**src/rtl/mult_pkg.sv**
```systemverilog
// rtl/mult_pkg.sv - shared FSM state type and counter sizing for shift_add_multiplier
package mult_pkg;

  typedef enum logic [1:0] {
    IDLE = 2'd0,
    RUN  = 2'd1,
    DONE = 2'd2
  } mult_state_t;

  localparam int N_BITS_DEFAULT = 4;
  localparam int CNT_W          = $clog2(N_BITS_DEFAULT + 1);

  // Iteration counter must reach N_BITS itself, hence the +1.
  function automatic int cnt_width(input int n);
    return $clog2(n + 1);
  endfunction

endpackage

```
**src/rtl/mult_datapath.sv**
```systemverilog
// rtl/mult_datapath.sv - accumulator, shifted multiplicand/multiplier and iteration counter
module mult_datapath
  import mult_pkg::*;
#(
  parameter int N_BITS = 4,
  parameter int CW     = cnt_width(N_BITS)
) (
  input  logic                  clk,
  input  logic                  rst_n,
  input  logic                  load,
  input  logic                  step,
  input  logic [N_BITS-1:0]     x,
  input  logic [N_BITS-1:0]     y,
  output logic [2*N_BITS-1:0]   acc,
  output logic [CW-1:0]         cnt
);

  logic [2*N_BITS-1:0] mcand;
  logic [N_BITS-1:0]   mplr;

  always_ff @(posedge clk or negedge rst_n) begin
    if (!rst_n) begin
      acc   <= '0;
      mcand <= '0;
      mplr  <= '0;
      cnt   <= '0;
    end else if (load) begin
      acc   <= '0;
      mcand <= {{N_BITS{1'b0}}, x};
      mplr  <= y;
      cnt   <= '0;
    end else if (step) begin
      if (mplr[0]) acc <= acc + mcand;
      mcand <= mcand << 1;
      mplr  <= mplr >> 1;
      cnt   <= cnt + CW'(1);
    end
  end

endmodule

```
**src/rtl/shift_add_multiplier.sv**
```systemverilog
// rtl/shift_add_multiplier.sv - sequential radix-2 shift-and-add unsigned multiplier
// Optional MULT_ZERO_SKIP_EN: zero operands finish without entering RUN.
module shift_add_multiplier
  import mult_pkg::*;
#(
  parameter int N_BITS = 4
) (
  input  logic                  clk,
  input  logic                  rst_n,
  input  logic                  start,
  input  logic [N_BITS-1:0]     x,
  input  logic [N_BITS-1:0]     y,
  output logic [2*N_BITS-1:0]   s,
  output logic                  busy,
  output logic                  done
);

  localparam int CW = cnt_width(N_BITS);

  mult_state_t         state;
  logic [2*N_BITS-1:0] acc;
  logic [CW-1:0]       cnt;
  logic                load;
  logic                step;
  logic                last;
  logic                zero_skip;

  assign last = (cnt == CW'(N_BITS));
  assign load = (state == IDLE) && start;
  assign step = (state == RUN) && !last;

`ifdef MULT_ZERO_SKIP_EN
  assign zero_skip = (x == '0) || (y == '0);
`else
  assign zero_skip = 1'b0;
`endif

  mult_datapath #(.N_BITS(N_BITS), .CW(CW)) u_datapath (
    .clk   (clk),
    .rst_n (rst_n),
    .load  (load),
    .step  (step),
    .x     (x),
    .y     (y),
    .acc   (acc),
    .cnt   (cnt)
  );

  always_ff @(posedge clk or negedge rst_n) begin
    if (!rst_n) begin
      state <= IDLE;
      s     <= '0;
      busy  <= 1'b0;
      done  <= 1'b0;
    end else begin
      case (state)
        IDLE: begin
          done <= 1'b0;
          if (start) begin
            if (zero_skip) begin
              s     <= '0;
              state <= DONE;
            end else begin
              busy  <= 1'b1;
              state <= RUN;
            end
          end
        end
        RUN: begin
          if (last) begin
            s     <= acc;
            done  <= 1'b1;
            busy  <= 1'b0;
            state <= DONE;
          end
        end
        DONE: begin
          // A zero-skip entry arrives with done low; raise it for one cycle before leaving.
          if (!done) begin
            done <= 1'b1;
          end else begin
            done  <= 1'b0;
            state <= IDLE;
          end
        end
        default: state <= IDLE;
      endcase
    end
  end

endmodule

```
**config.mk**
```make
export PLATFORM = asap7
export DESIGN_NAME = shift_add_multiplier
export DESIGN_NICKNAME = d
export VERILOG_FILES = /design/src/rtl/mult_pkg.sv /design/src/rtl/mult_datapath.sv /design/src/rtl/shift_add_multiplier.sv
export SDC_FILE = /design/constraint.sdc
export NUM_CORES = 1
export LEC_CHECK = 0
export BUFFER_PORTS_ARGS = -buffer_cell BUFx2_ASAP7_75t_R
export CAP_MARGIN = 40
export CORE_MARGIN = 1.2
export CORE_UTILIZATION = 64
export CORNER = WC
export DETAILED_ROUTE_END_ITERATION = 6
export PLACE_DENSITY_LB_ADDON = 0.15
export SETUP_SLACK_MARGIN = 2.0
export SLEW_MARGIN = 20
export SYNTH_ARGS = -nofsm -noshare
export SYNTH_HDL_FRONTEND = slang
export SYNTH_SLANG_ARGS = --single-unit
```
**constraint.sdc**
```tcl
# times in ps, capacitances in fF
create_clock -name clk -period 710 [get_ports clk]
set_clock_uncertainty 20 [all_clocks]
set_input_delay 0 -clock clk [delete_from_list [all_inputs] [get_ports clk]]
set_output_delay 0 -clock clk [all_outputs]
set_load 2 [all_outputs]
```
==> flow_summary.toml <==
[power]
max-vdd-ir-drop_v = 0.00188
cellPowerDensity_nw_per_um2 = 8330
p_leak_uw = 0.316

[sta]
worst-slew-pin-transition_ps = 232
report.final.hold_viol_count = 0
slew_headroom = 0.274
achievable-frequency_mhz = 1970
final.setup.tns_ps = 0
grt_setup_unrepaired = "no"
fin_hold_ws_ps = 5.72
timing_max_transition_violations_final = 0
min_period_over_period = 0.714
setup_viol = 0
final_period_minus_worst_setup_slack_ps = 507

[clock_network]
cts-resized-gates = 0
h-tree-depth = 2
cts.sinks = 35
cts-buffers-inserted = 5
path_clk_slew_ps = 54
tritoncts_clock_tree = "built"
clk-insertion-delay-late_ps = 80
ctsLongestPathBuffers = 2
holdBufCountCts = 31
cts_post_setup_buffers_inserted = 0
root_buffer = "BUFx2_ASAP7_75t_R"

[worst_setup_path]
setup.worst_path.class = "flip-flop to flip-flop"
critical_path_buf_inv_count = 0
timing.critical_path.arrival_ps = 532
rr_startpoint = "u_datapath.acc[0]"
timing.critical_path.slowest_stage_cell = "DFFASRHQNx1_ASAP7_75t_R"
worst-endpoint-required_ps = 735
reg2reg_slack_ps = 203
critPathCaptureType = "flip-flop"
crit_cells = 8
worstPathCellList = "NOR2x1 > FAx1 > MAJx2 > OA221x2 > OR3x1 > XNOR2x2 > AOI21x1 > OAI22x1"
critPathMaxFanout = 5
r2r.worst_path.cells = 8
startpoint_class_of_the_critical_path = "flip-flop"
cell_class_contributing_the_biggest_share_of_worst_path_delay = "flip-flops"
max_stage_delay_ps = 131
reg2reg_to = "u_datapath.acc[6]"

[floorplanning]
io-pin-count = 21
start_util = 0.674
design.die.area_um2 = 83.9
num_rows = 24
die_x_um = 9.16
std_cell_core_area_um2 = 43.4
floorplan.die.height_um = 9.16

[detailed_routing]
via_count = 2088
drc_errors = 0
avgRoutedWirePerCell_um = 1.61
drt-pass1-iter-count = 4
post_drt_via_cell_ratio = 6.33
drt_iter0_markers = 52
detail-route-antenna-nets = 0
drt_wl_total_um = 532

[grt]
globalRouteOverflowTotal = 0
grt_pass1_wl_um = 885
grt_start_max_net_pins = 36
gr-usage-all-layers = 0.0809
grt_pass1_vias = 1931

[synth]
yosysSeqAreaShare = 0.453
synth.cell_area_um2 = 29.3
post_synth.cell_area_avg_um2 = 0.145
synth_cell_types = 35
yosys_register_bits = 35
synthesized_instance_count = 202
synth.yosys.warnings = 1

[status]
status = "finished, final reports clean"

[final_layout]
final_cells = 330
num_antenna_cells = 0
finalCoreUtilization = 0.824
nNetsFinal = 293
final_layout_size_suffix_gt1_frac = 0.390
areaGrowthSynthToFinish_pct = 22.2

[placement]
gpl.final_weighted_congestion = 0.514
hpwlAfterDp_um = 332
place.detailed.instances = 289
io_port_bufs = 20

[worst_hold_path]
min_delay_worst_endpoint = "u_datapath.mplr[3]"
min_delay_path_depth = 5
hp-class = "input pin to flip-flop"
worst_hold_startpoint = "y[3]"

[run]
maxCapViolations = 0
-- worst min-delay path: stages --
cell and delay (ps):
BUFx2_ASAP7_75t_R 24, BUFx2_ASAP7_75t_R 27, BUFx2_ASAP7_75t_R 27, AO21x1_ASAP7_75t_R 31, BUFx2_ASAP7_75t_R 27
-- per-layer routing --
layer	GRT usage	vias to the layer above	routed length (um)
M5	0.0262	0	15
M1	-	787	-
M4	0.0266	15	53
M7	0	-	0
M6	0	0	0
M3	0.170	135	281
M2	0.169	1151	181
-- cells in the mapped netlist --
| cell type | count | area share |
|---|---|---|
| OA211x2_ASAP7_75t_R | 7 | 0.028 |
| FAx1_ASAP7_75t_R | 1 | 0.0070 |
| AO31x2_ASAP7_75t_R | 1 | 0.0080 |
| OAI21x1_ASAP7_75t_R | 5 | 0.020 |
| OAI22x1_ASAP7_75t_R | 2 | 0.010 |
| AO221x1_ASAP7_75t_R | 4 | 0.020 |
| AOI21x1_ASAP7_75t_R | 4 | 0.016 |
| NOR2x1_ASAP7_75t_R | 3 | 0.0090 |
| OR5x1_ASAP7_75t_R | 1 | 0.0040 |
| NOR3x1_ASAP7_75t_R | 1 | 0.0055 |
| DFFASRHQNx1_ASAP7_75t_R | 35 | 0.45 |
| AOI211x1_ASAP7_75t_R | 2 | 0.012 |
| MAJx2_ASAP7_75t_R | 4 | 0.018 |
| OR4x1_ASAP7_75t_R | 2 | 0.0070 |
| XNOR2x2_ASAP7_75t_R | 5 | 0.027 |
| XNOR2x1_ASAP7_75t_R | 3 | 0.018 |
| BUFx2_ASAP7_75t_R | 9 | 0.022 |
| OA22x2_ASAP7_75t_R | 1 | 0.0050 |
| INVx2_ASAP7_75t_R | 1 | 0.0020 |
| NOR2x2_ASAP7_75t_R | 1 | 0.0050 |
| AND3x2_ASAP7_75t_R | 1 | 0.0035 |
| AO21x1_ASAP7_75t_R | 11 | 0.033 |
| NAND2x1_ASAP7_75t_R | 17 | 0.051 |
| OR2x2_ASAP7_75t_R | 4 | 0.012 |
| INVx1_ASAP7_75t_R | 28 | 0.042 |
| AND3x1_ASAP7_75t_R | 7 | 0.021 |
| OA222x2_ASAP7_75t_R | 1 | 0.0060 |
| OR3x1_ASAP7_75t_R | 10 | 0.030 |
| BUFx6f_ASAP7_75t_R | 1 | 0.0050 |
| AND5x1_ASAP7_75t_R | 1 | 0.0040 |
| OA221x2_ASAP7_75t_R | 1 | 0.0080 |
| TIEHIx1_ASAP7_75t_R | 1 | 0.0015 |
| AND2x2_ASAP7_75t_R | 10 | 0.030 |
| OA21x2_ASAP7_75t_R | 12 | 0.042 |
| BUFx3_ASAP7_75t_R | 5 | 0.015 |
-- flip-flops by register name, summed over array words and instances, names as in the netlist --
signal            count
u_datapath.acc        8
state                 2
u_datapath.cnt        3
busy                  1
done                  1
u_datapath.mcand      8
s                     8
u_datapath.mplr       4
-- layout make-up --
type / count / area (um^2)
multi-input combinational: 122 / 13.4
clock buffer: 8 / 0.977
inverter: 29 / 1.28
tie: 35 / 1.53
fill: 192 / 7.64
tap: 48 / 1.40
sequential: 35 / 13.3
timing repair buffer: 53 / 3.86
-- worst max path at each step --
stage | start | to
CTS | u_datapath.acc[0] | u_datapath.acc[6]
global route | u_datapath.acc[0] | u_datapath.acc[6]
floorplan | u_datapath.acc[0] | u_datapath.acc[6]
global placement | u_datapath.acc[0] | u_datapath.acc[6]
detailed placement | u_datapath.acc[0] | u_datapath.acc[6]
finish | u_datapath.acc[0] | u_datapath.acc[6]
-- layout by cell type, fill, tap and decap left out, drive strengths merged --
| cell type | Yosys | final |
|---|---|---|
| NAND2 | 17 | 17 |
| AO31 | 1 | 1 |
| NOR2 | 4 | 4 |
| AOI21 | 4 | 4 |
| OA222 | 1 | 1 |
| AO221 | 4 | 4 |
| FA | 1 | 1 |
| OA221 | 1 | 1 |
| MAJ | 4 | 4 |
| OA21 | 12 | 12 |
| DFFASRHQN | 35 | 35 |
| OA211 | 7 | 7 |
| AND5 | 1 | 1 |
| NOR3 | 1 | 1 |
| AND2 | 10 | 10 |
| OR3 | 10 | 10 |
| OR2 | 4 | 4 |
| INV | 29 | 29 |
| AND3 | 8 | 8 |
| OR4 | 2 | 2 |
| BUF | 15 | 61 |
| OAI21 | 5 | 5 |
| AOI211 | 2 | 2 |
| OR5 | 1 | 1 |
| OA22 | 1 | 1 |
| OAI22 | 2 | 2 |
| XNOR2 | 8 | 8 |
| TIEHI | 1 | 35 |
| AO21 | 11 | 11 |
-- cells by family after synthesis --
| logic type | Yosys count | share of synthesized area |
|---|---|---|
| fa+ha+maj | 5 | 0.0249 |
| buf+inv | 44 | 0.0862 |
| simple gates | 58 | 0.181 |
| xor+xnor | 8 | 0.0453 |
| compound gates | 51 | 0.207 |
| flops | 35 | 0.453 |
| other cells | 1 | 0.00149 |
-- power breakdown --
| part | switching [uW] | total, uW | leakage (uW) | internal [uW] |
|---|---|---|---|---|
| combinational | 75.7 | 163 | 0.216 | 87.2 |
| clock | 15.3 | 34.8 | 0.0174 | 19.4 |
| sequential | 24.2 | 99.9 | 0.0816 | 75.7 |
-- stage by stage --
step	instance area [um^2]	setup WS, ps	total power, uW
floorplan	30.7	232	241
global placement	32.4	221	249
detailed placement	32.4	215	251
CTS	35.6	206	295
global route	35.8	190	309
finish	35.8	203	298
Note: power is estimated with default switching activity, not from simulation.
